--- src/rtl/mixcolumn_stream.sv ---
// mixcolumn_stream: byte-serial AES MixColumns / InvMixColumns engine.
// Collects one 4-byte column over a LANES-wide valid/ready stream, then
// transforms it into a double-buffered output register that drains in the
// same lane order. The next column is accepted while the previous one drains.
// Optional build macro MIXCOL_BYPASS_EN adds in_bypass. When that bypass is
// held high, columns pass through unchanged (AES final round).
module mixcolumn_stream #(
  parameter int LANES = 1,
  parameter int NB    = 4
) (
  input  logic               clk,
  input  logic               rst,
  input  logic               in_valid,
  output logic               in_ready,
  input  logic [8*LANES-1:0] in_data,
  input  logic               in_inv,
`ifdef MIXCOL_BYPASS_EN
  input  logic               in_bypass,
`endif
  output logic               out_valid,
  input  logic               out_ready,
  output logic [8*LANES-1:0] out_data,
  output logic               out_last,
  output logic               busy
);

  localparam int         BPC       = 4 / LANES;
  localparam int         W         = 8 * LANES;
  localparam logic [1:0] BEAT_LAST = 2'(BPC - 1);
  localparam logic [2:0] COL_LAST  = 3'(NB - 1);

  generate
    if (LANES != 1 && LANES != 2 && LANES != 4) begin : g_bad_lanes
      $error("mixcolumn_stream: LANES must be 1, 2 or 4");
    end
    if (NB < 1 || NB > 8) begin : g_bad_nb
      $error("mixcolumn_stream: NB must be in 1..8");
    end
  endgenerate

  typedef enum logic {ACC, HOLD} state_t;

  state_t      state_reg, state_next;
  logic [1:0]  beat_reg;
  logic [2:0]  col_reg;
  logic        inv_reg;
  logic        hold_last_reg;
  logic [31:0] acc_reg;
  logic [31:0] obuf_reg;
  logic        ofull_reg;
  logic        olast_reg;
  logic [1:0]  obeat_reg;
`ifdef MIXCOL_BYPASS_EN
  logic        byp_reg;
`endif

  logic        in_fire;
  logic        out_fire;
  logic        out_drain;
  logic        buf_free;
  logic        first_beat;
  logic        load_buf;
  logic        load_last;
  logic        use_inv;
  logic        use_byp;
  logic [31:0] merged_col;
  logic [31:0] src_col;
  logic [31:0] fwd_col;
  logic [31:0] inv_col;
  logic [31:0] res_col;

  // GF(2^8) multiply-by-two, reduction polynomial 0x11B
  function automatic logic [7:0] xt(input logic [7:0] x);
    return {x[6:0], 1'b0} ^ (x[7] ? 8'h1b : 8'h00);
  endfunction

  assign in_fire    = in_valid && in_ready;
  assign out_fire   = ofull_reg && out_ready;
  assign out_drain  = out_fire && (obeat_reg == BEAT_LAST);
  assign buf_free   = !ofull_reg || out_drain;
  assign first_beat = (beat_reg == 2'd0) && (col_reg == 3'd0);

  // Current column with this beat's bytes dropped into their slot
  always_comb begin
    merged_col = acc_reg;
    merged_col[int'(beat_reg) * W +: W] = in_data;
  end

  // A parked column comes from the accumulator; otherwise the completing beat
  assign src_col = (state_reg == HOLD) ? acc_reg : merged_col;

  // Mode for the column being transferred. On the first beat of a state the
  // register is only being loaded, so the live input is used instead.
  always_comb begin
    use_inv = inv_reg;
    use_byp = 1'b0;
`ifdef MIXCOL_BYPASS_EN
    use_byp = byp_reg;
`endif
    if (state_reg == ACC && first_beat) begin
      use_inv = in_inv;
`ifdef MIXCOL_BYPASS_EN
      use_byp = in_bypass;
`endif
    end
  end

  // Per-byte forward and inverse column transforms
  logic [7:0] a_b  [4];
  logic [7:0] x2_b [4];
  logic [7:0] x4_b [4];
  logic [7:0] x8_b [4];

  genvar gi;
  generate
    for (gi = 0; gi < 4; gi++) begin : g_byte
      assign a_b[gi]  = src_col[8*gi +: 8];
      assign x2_b[gi] = xt(a_b[gi]);
      assign x4_b[gi] = xt(x2_b[gi]);
      assign x8_b[gi] = xt(x4_b[gi]);
      assign fwd_col[8*gi +: 8] = x2_b[gi]
                                ^ (x2_b[(gi+1)%4] ^ a_b[(gi+1)%4])
                                ^ a_b[(gi+2)%4]
                                ^ a_b[(gi+3)%4];
      assign inv_col[8*gi +: 8] = (x8_b[gi] ^ x4_b[gi] ^ x2_b[gi])
                                ^ (x8_b[(gi+1)%4] ^ x2_b[(gi+1)%4] ^ a_b[(gi+1)%4])
                                ^ (x8_b[(gi+2)%4] ^ x4_b[(gi+2)%4] ^ a_b[(gi+2)%4])
                                ^ (x8_b[(gi+3)%4] ^ a_b[(gi+3)%4]);
    end
  endgenerate

  assign res_col = use_byp ? src_col : (use_inv ? inv_col : fwd_col);

  // Accumulator FSM state register
  always_ff @(posedge clk or posedge rst) begin
    if (rst) begin
      state_reg <= ACC;
    end else begin
      state_reg <= state_next;
    end
  end

  // Accumulator FSM: input handshake and hand-off into the output buffer
  always_comb begin
    state_next = state_reg;
    in_ready   = 1'b0;
    load_buf   = 1'b0;
    load_last  = hold_last_reg;
    case (state_reg)
      ACC: begin
        in_ready = !rst;
        if (in_valid && !rst && beat_reg == BEAT_LAST) begin
          load_last = (col_reg == COL_LAST);
          if (buf_free) begin
            load_buf = 1'b1;
          end else begin
            state_next = HOLD;
          end
        end
      end
      HOLD: begin
        if (buf_free) begin
          load_buf   = 1'b1;
          state_next = ACC;
        end
      end
    endcase
  end

  // Accumulator storage, beat/column counters and per-state mode capture
  always_ff @(posedge clk or posedge rst) begin
    if (rst) begin
      acc_reg       <= '0;
      beat_reg      <= '0;
      col_reg       <= '0;
      inv_reg       <= 1'b0;
      hold_last_reg <= 1'b0;
`ifdef MIXCOL_BYPASS_EN
      byp_reg       <= 1'b0;
`endif
    end else if (in_fire) begin
      acc_reg  <= merged_col;
      beat_reg <= (beat_reg == BEAT_LAST) ? 2'd0 : beat_reg + 2'd1;
      if (beat_reg == BEAT_LAST) begin
        col_reg       <= (col_reg == COL_LAST) ? 3'd0 : col_reg + 3'd1;
        hold_last_reg <= (col_reg == COL_LAST);
      end
      if (first_beat) begin
        inv_reg <= in_inv;
`ifdef MIXCOL_BYPASS_EN
        byp_reg <= in_bypass;
`endif
      end
    end
  end

  // Output buffer: load a finished column, else shift one beat out per handshake
  always_ff @(posedge clk or posedge rst) begin
    if (rst) begin
      obuf_reg  <= '0;
      ofull_reg <= 1'b0;
      olast_reg <= 1'b0;
      obeat_reg <= '0;
    end else if (load_buf) begin
      obuf_reg  <= res_col;
      ofull_reg <= 1'b1;
      olast_reg <= load_last;
      obeat_reg <= 2'd0;
    end else if (out_fire) begin
      obuf_reg  <= obuf_reg >> W;
      obeat_reg <= (obeat_reg == BEAT_LAST) ? 2'd0 : obeat_reg + 2'd1;
      if (obeat_reg == BEAT_LAST) begin
        ofull_reg <= 1'b0;
      end
    end
  end

  assign out_valid = ofull_reg;
  assign out_data  = obuf_reg[W-1:0];
  assign out_last  = ofull_reg && (obeat_reg == BEAT_LAST) && olast_reg;
  assign busy      = (beat_reg != 2'd0) || (state_reg == HOLD) || ofull_reg;

endmodule

--- config.mk ---
export PLATFORM = asap7
export DESIGN_NAME = mixcolumn_stream
export DESIGN_NICKNAME = d
export VERILOG_FILES = /design/src/rtl/mixcolumn_stream.sv
export SDC_FILE = /design/constraint.sdc
export NUM_CORES = 1
export LEC_CHECK = 0
export BUFFER_PORTS_ARGS = -buffer_cell BUFx2_ASAP7_75t_R
export CAP_MARGIN = 15
export CORE_MARGIN = 1.5
export CORE_UTILIZATION = 45
export CORNER = TC
export DETAILED_ROUTE_END_ITERATION = 12
export GPL_TIMING_DRIVEN = 0
export PLACE_DENSITY = 0.68
export SYNTH_ARGS = -nofsm -noshare
export SYNTH_HDL_FRONTEND = slang
export SYNTH_SLANG_ARGS = --single-unit
--- constraint.sdc ---
# times in ps, capacitances in fF
create_clock -name clk -period 740 [get_ports clk]
set_input_delay 148 -clock clk [delete_from_list [all_inputs] [get_ports clk]]
set_output_delay 148 -clock clk [all_outputs]
set_load 2 [all_outputs]
--- asap7_excerpts/config.mk ---
# Excerpt of asap7/config.mk
# A value set with ?= is a default, which the design's own settings replace.
export DONT_USE_CELLS          = *x1p*_ASAP7* *xp*_ASAP7*
export DONT_USE_CELLS          += SDF* ICG*
export MIN_ROUTING_LAYER       ?= M2
export MIN_CLK_ROUTING_LAYER   ?= M4
export MAX_ROUTING_LAYER       ?= M7
--- asap7_excerpts/tech.lef ---
# Excerpt of asap7/lef/asap7_tech_1x_201209.lef
LAYER M2
  TYPE ROUTING ;
  DIRECTION HORIZONTAL ;
  WIDTH 0.018 ;
  PITCH 0.045 0.036 ;
END M2
LAYER M3
  TYPE ROUTING ;
  DIRECTION VERTICAL ;
  PITCH 0.036 ;
  WIDTH 0.018 ;
END M3
LAYER M4
  TYPE ROUTING ;
  DIRECTION HORIZONTAL ;
  PITCH 0.048 ;
  WIDTH 0.024 ;
END M4
LAYER M5
  TYPE ROUTING ;
  DIRECTION VERTICAL ;
  PITCH 0.048 ;
  WIDTH 0.024 ;
END M5
LAYER M6
  TYPE ROUTING ;
  DIRECTION HORIZONTAL ;
  PITCH 0.064 ;
  WIDTH 0.032 ;
END M6
LAYER M7
  TYPE ROUTING ;
  DIRECTION VERTICAL ;
  PITCH 0.064 ;
  WIDTH 0.032 ;
  TYPE ROUTING ;
  DIRECTION VERTICAL ;
END M7
# Excerpt of asap7/lef/asap7sc7p5t_28_R_1x_220121a.lef
SITE asap7sc7p5t
  CLASS CORE ;
  SIZE 0.054 BY 0.270 ;
END asap7sc7p5t
--- asap7_excerpts/setRC.tcl ---
# Excerpt of asap7/setRC.tcl
# Resistance in kohm and capacitance in fF, per um of wire. Final timing uses extracted values instead.
set_layer_rc -layer M2 -resistance 4.62311E-02 -capacitance 1.84542E-01
set_layer_rc -layer M3 -resistance 3.63251E-02 -capacitance 1.53955E-01
set_layer_rc -layer M4 -resistance 2.03083E-02 -capacitance 1.89434E-01
set_layer_rc -layer M5 -resistance 1.93005E-02 -capacitance 1.71593E-01
set_layer_rc -layer M6 -resistance 1.18619E-02 -capacitance 1.76146E-01
set_layer_rc -layer M7 -resistance 1.25311E-02 -capacitance 1.47030E-01
set_wire_rc -signal -resistance 3.23151E-02 -capacitance 1.73323E-01
set_wire_rc -clock -resistance 5.13971E-02 -capacitance 1.44549E-01
--- asap7_excerpts/cells.lib ---
/* An excerpt, not the whole library; the values are those that the flow read. Cells: for some kinds
   of gate, the type with the most instances after synthesis of the first run. It also covers part
   of the worst setup path after layout of the first run. Some of that path's arcs have their delay
   table, in full. Where several tables fit an arc's edges, the slowest sets its delay; tables that
   set no delay on this path are left out. Further tables are examples, with their first few index
   points only. All files have the units and conditions of the first. Other cells, attributes and
   tables are omitted. */
/* asap7/lib/NLDM/asap7sc7p5t_AO_RVT_TT_nldm_211120.lib.gz */
library (asap7sc7p5t_AO_RVT_TT_nldm_211120) {
  delay_model : table_lookup;
  capacitive_load_unit (1,ff);
  leakage_power_unit : "1pW";
  time_unit : "1ps";
  voltage_unit : "1V";
  nom_temperature : 25;
  nom_voltage : 0.7;
  operating_conditions (PVT_0P7V_25C) {
    process : 1;
    temperature : 25;
    voltage : 0.7;
  }
  cell (AO21x1_ASAP7_75t_R) {
    area : 0.08748;
    leakage_power () {
      value : 121.333;
    }
    pin (Y) {
      direction : output;
      function : "(A1 * A2) + (B)";
    }
    pin (A1) {
      direction : input;
      capacitance : 0.556025;
      rise_capacitance : 0.556025;
      fall_capacitance : 0.547479;
    }
    pin (A2) {
      direction : input;
      capacitance : 0.57002;
      rise_capacitance : 0.57002;
      fall_capacitance : 0.56961;
    }
    pin (B) {
      direction : input;
      capacitance : 0.570737;
      rise_capacitance : 0.56451;
      fall_capacitance : 0.570737;
    }
  }
}
/* asap7/lib/NLDM/asap7sc7p5t_INVBUF_RVT_TT_nldm_220122.lib.gz */
library (asap7sc7p5t_INVBUF_RVT_TT_nldm_211120) {
  lu_table_template (delay_template_7x7_x1) {
    variable_1 : input_net_transition;
    variable_2 : total_output_net_capacitance;
  }
  cell (INVx3_ASAP7_75t_R) {
    area : 0.0729;
    pin (Y) {
      direction : output;
      function : "!A";
      timing () {
        related_pin : "A";
        timing_sense : negative_unate;
        timing_type : combinational;
        cell_rise (delay_template_7x7_x1) {
          index_1 ("5, 10, 20, 40, 80, 160, 320");
          index_2 ("1.44, 2.88, 5.76, 11.52, 23.04, 46.08, 92.16");
          values ( \
            "5.67439, 7.67368, 11.4875, 19.1466, 34.3457, 64.7798, 125.608", \
            "7.34111, 9.49277, 13.3293, 20.9663, 36.239, 66.6244, 127.381", \
            "9.74644, 12.6132, 17.0909, 24.6852, 39.9343, 70.3694, 131.102", \
            "12.9711, 17.0825, 23.2044, 32.3012, 47.6313, 77.7937, 138.528", \
            "17.4145, 23.0968, 31.5099, 44.1466, 62.6598, 93.1157, 153.597", \
            "23.4806, 31.1677, 43.0006, 60.4669, 86.3194, 123.729, 184.515", \
            "31.9777, 42.3692, 58.5089, 82.7628, 118.345, 170.344, 244.917" \
          );
        }
      }
    }
    pin (A) {
      direction : input;
      capacitance : 1.76686;
      rise_capacitance : 1.76574;
      fall_capacitance : 1.76686;
    }
  }
}
/* asap7/lib/NLDM/asap7sc7p5t_OA_RVT_TT_nldm_211120.lib.gz */
library (asap7sc7p5t_OA_RVT_TT_nldm_211120) {
  lu_table_template (delay_template_7x7_x1) {
    variable_1 : input_net_transition;
    variable_2 : total_output_net_capacitance;
  }
  cell (OAI21x1_ASAP7_75t_R) {
    area : 0.11664;
    pin (Y) {
      direction : output;
      function : "(!A1 * !A2) + (!B)";
      timing () {
        related_pin : "B";
        timing_sense : negative_unate;
        timing_type : combinational;
        when : "(!A1 * A2)";
        cell_fall (delay_template_7x7_x1) {
          index_1 ("5, 10, 20, 40, 80, 160, 320");
          index_2 ("0.72, 1.44, 2.88, 5.76, 11.52, 23.04, 46.08");
          values ( \
            "8.22744, 10.3949, 14.5718, 22.8155, 39.2879, 71.8663, 137.19", \
            "9.81541, 11.8825, 16.1018, 24.424, 40.7615, 73.4679, 138.733", \
            "12.418, 15.0063, 19.373, 27.5656, 44.0847, 76.5652, 142.019", \
            "15.9785, 19.4435, 25.0625, 34.3845, 50.7779, 83.1818, 148.368", \
            "20.6534, 25.3402, 32.9824, 45.1841, 64.108, 96.8758, 162.109", \
            "26.772, 32.9743, 43.1117, 59.5788, 85.2036, 123.983, 189.428", \
            "34.6669, 42.8067, 56.4126, 78.2367, 112.787, 164.733, 242.815" \
          );
        }
      }
    }
    pin (A1) {
      direction : input;
      capacitance : 1.1124;
      rise_capacitance : 1.1124;
      fall_capacitance : 1.09705;
    }
    pin (A2) {
      direction : input;
      capacitance : 0.952497;
      rise_capacitance : 0.952497;
      fall_capacitance : 0.952422;
    }
    pin (B) {
      direction : input;
      capacitance : 1.25069;
      rise_capacitance : 1.24855;
      fall_capacitance : 1.25069;
    }
  }
}
/* asap7/lib/NLDM/asap7sc7p5t_SEQ_RVT_TT_nldm_220123.lib */
library (asap7sc7p5t_SEQ_RVT_TT_nldm_220123) {
  power_lut_template (passive_power_template_7x1) {
    variable_1 : input_transition_time;
  }
  cell (DFFASRHQNx1_ASAP7_75t_R) {
    area : 0.37908;
    leakage_power () {
      value : 288.555;
    }
    pin (QN) {
      direction : output;
      function : "IQN";
    }
    pin (CLK) {
      direction : input;
      capacitance : 0.462899;
      rise_capacitance : 0.462899;
      fall_capacitance : 0.461096;
      internal_power () {
        when : "(!D * !RESETN * !SETN * !QN)";
        rise_power (passive_power_template_7x1) {
          index_1 ("5, 10");
          values ( \
            "0.267014, 0.264108" \
          );
        }
      }
    }
    pin (D) {
      direction : input;
      capacitance : 0.561679;
      rise_capacitance : 0.561679;
      fall_capacitance : 0.558755;
    }
    pin (RESETN) {
      direction : input;
      capacitance : 0.73979;
      rise_capacitance : 0.73979;
      fall_capacitance : 0.737324;
    }
    pin (SETN) {
      direction : input;
      capacitance : 1.07945;
      rise_capacitance : 1.07724;
      fall_capacitance : 1.07945;
    }
    ff (IQN,IQNN) {
      clear : "!SETN";
      clocked_on : "CLK";
      next_state : "!D";
      preset : "!RESETN";
    }
  }
}
/* asap7/lib/NLDM/asap7sc7p5t_SIMPLE_RVT_TT_nldm_211120.lib.gz */
library (asap7sc7p5t_SIMPLE_RVT_TT_nldm_211120) {
  cell (XNOR2x2_ASAP7_75t_R) {
    area : 0.16038;
    leakage_power () {
      value : 236.537;
    }
    pin (Y) {
      direction : output;
      function : "(A * B) + (!A * !B)";
    }
    pin (A) {
      direction : input;
      capacitance : 0.972655;
      rise_capacitance : 0.968393;
      fall_capacitance : 0.972655;
    }
    pin (B) {
      direction : input;
      capacitance : 0.940348;
      rise_capacitance : 0.940348;
      fall_capacitance : 0.83577;
    }
  }
}
# After elaboration in Yosys (flattened, before gate mapping)
# Cells that the tools add are included.
word_totals:
  regBits: 76
  inputBits: 13
  output_inout_bits: 12
  wordCells: 141
classes:
  addsub: 4
  n_eq_ne: 3
  n_shift: 2
  mux: 35
  bitwise_logic: 65
  n_reduce_logical: 22
ops:
  columns: ["cell", "n"]
  rows:
  - ["8-bit bitwise XOR", 52]
  - ["32-bit two-way mux", 4]
  - ["8-bit by 5-bit bitwise XOR with 8-bit output", 12]
  - ["5-bit two-way mux", 12]
  - ["5-bit negator with 33-bit output", 1]
  - ["8-bit by 33-bit variable shift with 32-bit output, first input constant", 1]
  - ["8-bit by 33-bit indexed part select with 32-bit output", 1]
  - ["32-bit bitwise mux", 1]
  - ["1-bit two-way mux", 11]
  - ["1-bit logical AND", 9]
  - ["2-bit two-way mux", 4]
  - ["2-bit AND reduction", 3]
  - ["2-bit nonzero test", 3]
  - ["2-bit by 1-bit adder with 2-bit output, second input constant", 2]
  - ["2-bit == test, second input constant", 2]
  - ["1-bit one-hot mux with 2 select lines", 2]
  - ["3-bit by 1-bit adder with 3-bit output, second input constant", 1]
  - ["3-bit by 2-bit == test with 1-bit output, second input constant", 1]
  - ["3-bit zero test", 1]
  - ["1-bit logical OR", 3]
  - ["3-bit two-way mux", 1]
  - ["1-bit zero test", 2]
  - ["2-bit zero test", 1]
  - ["1-bit NOT", 1]

# Logic depth before layout (Yosys ltp)
# Gate-level depths: netlist of the first run.
logic_depth:
  ltp_word: 17
  depth_mapped: 13
  depth_no_buf: 10

# Least setup slack after synthesis of the first run
# Ideal clock, no wire load.
synth_path:
  path_kind: "input-to-reg"
  start: "in rst"
  end: "reg obuf_reg[26]"
  setup_ps: 8.5
  arrival_time_ps: 656.9
  required_time_ps: 731.5
  path_slack_ps: 74.6
  stages: 8
  path_buffers: 2
  path_cell_list: "INVx1 -> AND2x2 -> AOI21x1 -> NAND2x1 -> OAI21x1 -> BUFx2 -> BUFx2 -> AO222x2"
synth_via:
  elab_chain_cells: 6
  word_cells_on_any_way: 7
  cone_classes: "mux (3); reduce/logical (4)"
synth_lines:
  columns: ["item", "line", "text"]
  rows:
  - ["from (decl)", "12", "input logic rst,"]
  - ["1-bit zero test (no line) *", null, null]
  - ["1-bit logical AND * (2 in series)", "152", "if (in_valid && !rst && beat_reg == BEAT_LAST) begin"]
  - ["1-bit two-way mux *", "152", null]
  - ["1-bit one-hot mux with 2 select lines *", "149", "case (state_reg)"]
  - ["32-bit two-way mux or 2-bit nonzero test (tied branches)", null, null]
  - ["to (signal assigned)", "205", "obuf_reg <= res_col;"]
  - ["to (signal assigned)", "210", "obuf_reg <= obuf_reg >> W;"]
  - ["to (decl)", "49", "logic [31:0] obuf_reg;"]
# Mark *: on every way between the ends. The rest lies on a longest branch, timed or not.
# A chain may end at the register's enable or synchronous reset.

# Worst setup path after layout of the first run
layout_path:
  start: "in rst"
  end: "reg obuf_reg[27]"
# Same word-level chain as after synthesis.

# Cells and area after synthesis of the first run, for the excerpt's cell types
synth_cell_usage:
  columns: ["lib_cell", "n", "total_area_um2"]
  rows:
  - ["XNOR2x2", 147, 23.576]
  - ["DFFASRHQNx1", 76, 28.810]
  - ["AO21x1", 71, 6.211]
  - ["OAI21x1", 5, 0.583]
  - ["other types (35)", 465, 54.077]
  - ["all cells", 764, 113.257]

# Slew, load and delay along the final worst setup path of the first run
# With extracted wires. A load is pins plus wire; the timer also models wire resistance, so a delay can differ from the table's value at that load.
layout_launch:
  path_kind: "input-to-reg"
  port_arrival_ps: 148.0
layout_arcs:
  columns: ["lib_cell", "arc", "edge_in_out", "input_wire_delay_ps", "input_slew_ps", "fanout", "load_fF", "cell_delay_ps", "t_out_ps"]
  rows:
  - ["BUFx2", "A -> Y", "fall -> fall", 0.0, 0.1, 1, 1.79, 17.5, 165.6]
  - ["INVx3", "A -> Y", "fall -> rise", 0.1, 10.9, 36, 34.20, 40.5, 206.2]
  - ["BUFx24", "A -> Y", "rise -> rise", 1.6, 115.9, 44, 39.42, 51.1, 259.0]
  - ["AND2x2", "B -> Y", "rise -> rise", 16.8, 62.9, 5, 4.85, 40.8, 316.5]
  - ["AOI21x1", "A1 -> Y", "rise -> fall", 1.0, 28.6, 5, 5.59, 29.2, 346.7]
  - ["NAND2x1", "B -> Y", "fall -> rise", 1.4, 45.0, 3, 3.15, 32.3, 380.4]
  - ["OAI21x1", "B -> Y", "rise -> fall", 0.3, 38.6, 6, 5.66, 32.9, 413.6]
  - ["BUFx2", "A -> Y", "fall -> fall", 1.6, 45.6, 10, 8.76, 44.7, 459.9]
  - ["BUFx2", "A -> Y", "fall -> fall", 0.4, 36.2, 10, 11.60, 45.4, 505.7]
  - ["AO222x2", "A2 -> Y", "fall -> fall", 4.1, 48.7, 1, 0.62, 50.2, 560.0]
layout_capture:
  arrival_time_ps: 560.0
  required_time_ps: 799.5
  path_slack_ps: 239.5

==> impl_metrics.csv, run 1 <==
group,metric,value,unit
status,status,"completed",
setup_path,worstSetupEndpointType,"flop",
setup_path,cp_data_required_time,800,ps
sta,fmax,1998,MHz
sta,rsz0062_at_grt,"false",
setup_path,critPathSlowestCell,"BUFx24",
synth,synth_top_cell_area_share,25.44,%
sta,relSlewSlack,59.75,%
synth,synth_area_leaders,"DFFASRHQNx1, XNOR2x2, XOR2x2, XNOR2x1, AO21x1",
synth,synth_cell_types,39,
synth,synth-seq-area-share,25.44,%
routing,wl,2289,um
global_routing,grtUsageTotal,7.776,%
global_routing,grt_max_degree,45,
setup_path,crit_top_cell,"BUFx2",
synth,yosys_warnings,1,
setup_path,critPathTopFamily,"buffers and inverters",
sta,tightest_slew,128.8,ps
flow_run,cap_violations,0,
cells_and_area,syn2layout_area_growth,9.269,%
cells_and_area,nFillCells,1243,
routing,vias,6916,
synth,yosysMostFrequentCell,"XNOR2x2",
routing,drtAntennaViolNets,0,
synth,ys_async_sr_fraction,100.0,%
routing,drt_pass1_iterations,4,
clocking,cts_hold_buf,0,
setup_path,crit_type,"primary input to flop",
routing,drt_iter0_drc,170,
floorplan,chipHeight,18.86,um
floorplan,start_util,45.71,%
sta,finalSetupViolations,0,
clocking,clockBufferDepth,2,
floorplan,coreArea,247.8,um^2
global_routing,grt_pass1_wl,3522,um
placed_design,hpwl,1832,um
routing,routedWlPerCell,2.303,um
sta,hold_violations,0,
sta,period_share,67.64,%
setup_path,slowest_delay,51,ps
global_routing,grt_overflow_total,0,
setup_path,start_kind,"primary input",
cells_and_area,drive_gt1_share,46.81,%
cells_and_area,post-route-util,49.95,%
clocking,root_buffer,"BUFx4",
clocking,cts_resized,0,
synth,ys_top_cells_by_count,"XNOR2x2, DFFASRHQNx1, XOR2x2, AO21x1",
cells_and_area,num_antenna_cells,0,
cells_and_area,final_nets,886,
setup_path,arrival,560,ps
clocking,clkTransAtPathRegs,24,ps
clocking,clk_latency,66,ps
synth,yosysTopAreaCell,"DFFASRHQNx1",
clocking,postCtsSetupBuffers,0,
setup_path,worstPathMaxFanout,44,
synth,post_synth.cell_area_avg,0.1482,um^2
placed_design,dpl-instance-area,122.0,um^2
clocking,cts_tree,"done",
clocking,h-tree-depth,3,
cells_and_area,design_area,123.8,um^2
synth,synth_cells,764,
sta,fin_crit,500.5,ps
sta,slew_viol_final,0,
clocking,cts_num_sinks,76,
global_routing,grt_pass1_vias,6238,
setup_path,crit_chain,"BUFx2 -> INVx3 -> BUFx24 -> AND2x2 -> AOI21x1 -> NAND2x1 -> OAI21x1 -> BUFx2 -> BUFx2 -> AO222x2",
clocking,numCtsBuffers,9,
floorplan,die_area,355.9,um^2
routing,drc_errors,0,
min_path,hp-class,"flop to flop",
placed_design,gp_routability_congestion,0.5687,
synth,ys_ff_latch,76,
placed_design,io_buffers,22,
floorplan,ios,25,
floorplan,die_x,18.86,um
synth,synth-main-ff-cell,"DFFASRHQNx1",
synth,syn_area,113.3,um^2
floorplan,core.rowCount,58,
routing,detail_route.vias_per_cell,6.958,
sta,clock-skew-final,4.632,ps
sta,hold_ws,56.17,ps
setup_path,crit_buf_inv,5,
[routing by layer]
metal	global-route usage (%)	routed length (um)
M3	16.53	1184
M5	1.266	29
M2	18.45	907
M6	0	0
M7	0	0
M4	1.327	167
[kinds of logic after synthesis]
group | after synthesis | share of synthesized area [%]
buffers and inverters | 102 | 6.450
other | 1 | 0.03862
AOI/OAI and AO/OA | 183 | 17.10
DFF | 76 | 25.44
and+or+nand+nor | 117 | 9.784
xor gates and xnor gates | 285 | 41.19
[layout by cell type, fill, tap and decap left out, types with 4 or more instances in the layout]
cell           n
INVx1         43
BUFx3         11
XNOR2x1       58
XNOR2x2      147
XOR2x2        73
AOI21x1       12
AND2x2        13
AND3x1        17
DFFASRHQNx1   76
BUFx6f        13
OA21x2        58
AO222x2        4
NAND2x1       31
OR3x1          8
OAI22x1       14
AO21x1        71
INVx3          4
BUFx4          9
AO221x1        4
NOR2x1        24
AND4x1        10
OAI21x1        5
AO21x2         4
TIEHIx1       76
XOR2x1         7
BUFx2         56
[per-stage QoR]
step | setup TNS [ps] | setup WS, ps | instances
after floorplan | 0 | 74.64 | 839
after global placement | -1253 | -61.62 | 977
after detailed placement | 0 | 176.3 | 978
after CTS | 0 | 247.5 | 994
after global routing | 0 | 227.8 | 994
final | 0 | 239.5 | 994
[worst register-to-register path, stage delays in order, from the launching register on]
cell and delay (ps):
DFFASRHQNx1 68, BUFx6f 30, NAND2x2 31, NOR2x2 30
AO21x1 48, XOR2x2 68, XNOR2x2 50, XNOR2x1 18
XNOR2x2 41, XNOR2x1 22, OA21x2 27, OAI22x1 14
[worst paths after layout]
path | start | endpoint | slack, ps | cells past startpoint
worst max-delay path | rst | obuf_reg[27] | 239 | 10
min in group asynchronous | rst | obeat_reg[1] | 99 | 2
max in group asynchronous | rst | acc_reg[29] | 542 | 3
worst min-delay path | obuf_reg[2] | obuf_reg[2] | 56 | 1
worst max register to register | state_reg | obuf_reg[12] | 271 | 11
worst min register to register | obuf_reg[2] | obuf_reg[2] | 56 | 1
[cell type report]
class	count	area (um^2)	area share [%]
multi-input combinational	585	77.10	62.30
sequential	76	28.81	23.28
buffer	58	5.380	4.347
tap	116	3.383	2.733
tie	76	3.324	2.686
timing repair buffer	23	2.041	1.649
inverter	44	1.954	1.579
clock buffer	13	1.545	1.249
clock inverter	3	0.2187	0.1767
Power of run 1 is left out: the tool's default activity adds up to more than one toggle a clock period on the data nets, which glitch-free logic cannot reach.
==> run 2, diff against run 1 <==
--- a/config.mk
+++ b/config.mk
@@ -5,6 +5,7 @@
 export SDC_FILE = /design/constraint.sdc
 export NUM_CORES = 1
 export LEC_CHECK = 0
+export ABC_AREA = 1
 export BUFFER_PORTS_ARGS = -buffer_cell BUFx2_ASAP7_75t_R
 export CAP_MARGIN = 15
 export CORE_MARGIN = 1.5
@@ -12,7 +13,7 @@
 export CORNER = TC
 export DETAILED_ROUTE_END_ITERATION = 12
 export GPL_TIMING_DRIVEN = 0
-export PLACE_DENSITY = 0.68
+export PLACE_DENSITY = 0.7
 export SYNTH_ARGS = -nofsm -noshare
 export SYNTH_HDL_FRONTEND = slang
 export SYNTH_SLANG_ARGS = --single-unit
==> constraint.sdc (replaced) <==
# times in ps, capacitances in fF
create_clock -name clk -period 431 [get_ports clk]
set_input_delay 86.2 -clock clk [delete_from_list [all_inputs] [get_ports clk]]
set_output_delay 86.2 -clock clk [all_outputs]
set_load 2 [all_outputs]
==> run 2 against run 1 <==
The run now ends with setup timing unresolved. Synthesized area rose by 28%. Sequential share of layout area fell by 6.8 points. Via count rose by 52%. Final area rose by 41%. Sequential cell count did not move.
==> impl_metrics.csv, run 2 <==
group,metric,value,unit
routing,wl_m3,1903,um
clocking,cts_num_sinks,76,
synth,yosys_warnings,1,
cells_and_area,nFillCells,1580,
placed_design,io_buffers,22,
sta,relSlewSlack,61.48,%
synth,ys_top_cells_by_count,"XOR2x2, NAND2x1, INVx1, AO21x1, AOI21x1",
synth,synth-seq-area-share,19.83,%
global_routing,grt_max_degree,41,
synth,synth-main-ff-cell,"DFFASRHQNx1",
setup_path,arrival,483,ps
floorplan,coreArea,319.5,um^2
synth,post_synth.cell_area_avg,0.1317,um^2
sta,fin_crit,436.7,ps
cells_and_area,layout_commonest_cell,"XOR2x2",
cells_and_area,post-route-util,54.67,%
cells_and_area,mostFrequentLayoutCells,"XOR2x2, BUFx3, NAND2x1",
sta,period_share,101.3,%
clocking,numCtsBuffers,9,
routing,drtAntennaViolNets,0,
placed_design,hpwl,2668,um
routing,drt_iter0_drc,101,
routing,drt_pass1_iterations,2,
sta,fin_ws,-5.653,ps
global_routing,grtUsageTotal,9.599,%
clocking,cts_tree,"done",
routing,vias,10530,
setup_path,worstPathMaxFanout,7,
setup_path,crit_chain,"BUFx6f -> INVx6 -> NAND2x2 -> BUFx6f -> OAI21x1 -> AOI21x1 -> BUFx6f -> XOR2x2 -> BUFx3 -> XNOR2x2 -> XNOR2x2 -> XOR2x2 -> OA211x2 -> OAI22x1",
floorplan,ios,25,
clocking,cts_hold_buf,0,
clocking,h-tree-depth,3,
setup_path,start_kind,"flop",
flow_run,cap_violations,0,
global_routing,grt_overflow_total,0,
clocking,clkTransAtPathRegs,25,ps
routing,drc_errors,0,
synth,ys_async_sr_fraction,100.0,%
routing,wl_m4,295,um
min_path,hp-class,"primary input to flop",
clocking,root_buffer,"BUFx4",
sta,slew_viol_final,0,
setup_path,crit_type,"flop to flop",
synth,yosysMostFrequentCell,"XOR2x2",
placed_design,dpl-instance-area,154.5,um^2
routing,wl,3580,um
clocking,clockBufferDepth,2,
global_routing,grt_pass1_vias,8935,
clocking,clk_latency,68,ps
placed_design,gp_routability_congestion,0.6122,
global_routing,grt_pass1_wl,5146,um
cells_and_area,final_nets,1375,
floorplan,start_util,45.49,%
sta,tightest_slew,123.3,ps
sta,hold_ws,39.14,ps
status,status,"finished with violations",
cells_and_area,drive_gt1_share,49.01,%
routing,routedWlPerCell,2.388,um
setup_path,critPathSlowestCell,"DFFASRHQNx1",
routing,wirelength_m2,1321,um
setup_path,r2r_slack,-6,ps
routing,detail_route.vias_per_cell,7.027,
cells_and_area,num_antenna_cells,0,
sta,hold_violations,0,
synth,yosysTopAreaCell,"XOR2x2",
setup_path,worstSetupEndpointType,"flop",
setup_path,slowest_delay,63,ps
sta,fin_setup_tns,-15.36,ps
setup_path,cp_data_required_time,478,ps
cells_and_area,design_area,174.7,um^2
status,violations,"setup timing",
setup_path,crit_top_cell,"BUFx6f",
cells_and_area,syn2layout_area_growth,20.19,%
floorplan,core.rowCount,66,
synth,synth_cell_types,36,
synth,synth_area_leaders,"XOR2x2, DFFASRHQNx1, NAND2x1, AOI21x1, AO21x1",
sta,fmax,2290,MHz
sta,clock-skew-final,4.916,ps
sta,rsz0062_at_grt,"true",
synth,synth_cells,1103,
synth,synth_top_cell_area_share,30.79,%
floorplan,die_area,439.7,um^2
floorplan,chipHeight,20.97,um
synth,syn_area,145.3,um^2
floorplan,die_x,20.97,um
synth,ys_ff_latch,76,
sta,finalSetupViolations,5,
[run 2: routing by layer]
metal	up-vias	GRT usage, %	share of wire (%)
M7	-	0	0
M6	0	0	0
M4	45	1.493	8.2
M5	0	1.607	1.7
M1	3926	-	-
M3	552	20.72	53
M2	6011	22.42	37
[run 2: final cells by class]
type,instances,area (um^2),area share (%)
Multi-Input combinational cell,858,108.5,62.14
Sequential cell,76,28.81,16.50
Timing Repair Buffer,175,17.38,9.951
Buffer,54,5.409,3.097
Inverter,112,5.351,3.064
Tap cell,132,3.849,2.204
Tie cell,76,3.324,1.903
Clock buffer,14,1.852,1.060
Clock inverter,2,0.1458,0.08348
[run 2: worst paths after layout]
check | start | endpoint | depth (start not counted)
setup / recovery | beat_reg[0] | obuf_reg[22] | 14
hold / removal | in_inv | inv_reg | 2
setup reg to reg | beat_reg[0] | obuf_reg[22] | 14
hold reg to reg | obuf_reg[28] | obuf_reg[28] | 1
max in group asynchronous | rst | obuf_reg[9] | 3
min in group asynchronous | rst | acc_reg[7] | 2
[run 2: cells by family (layout without fill, tap and decap cells)]
logic type / after synthesis / after routing / share of synthesized area [%]
AO/OA/AOI/OAI: 298 / 298 / 22.57
XOR/XNOR: 319 / 319 / 35.31
buffers and inverters: 169 / 357 / 6.732
flip-flops: 76 / 76 / 19.83
other: 1 / 76 / 0.03010
AND/OR/NAND/NOR: 240 / 241 / 15.53
[run 2: worst max-delay path, delay by kind of cell (launching register included)]
kind,cells,cell delay [ps]
XOR/XNOR,4,136
flip-flops,1,63
AO/OA/AOI/OAI,4,85
buffers and inverters,5,112
AND/OR/NAND/NOR,1,14
[run 2: repair_timing]
action                     in CTS  in global routing
setup endpoints to repair      31                 32
pin swaps                      48                 67
cloned                          4                  1
setup buffers                  89                 60
gates resized for setup        58                 42
[run 2: metrics by stage]
stage	cells	setup WS, ps
after floorplan	1178	0.8963
after global placement	1332	-67.69
after detailed placement	1333	-64.22
after CTS	1440	-3.189
after global routing	1499	-14.49
final	1499	-5.653
Power of run 2 is left out for the same reason.
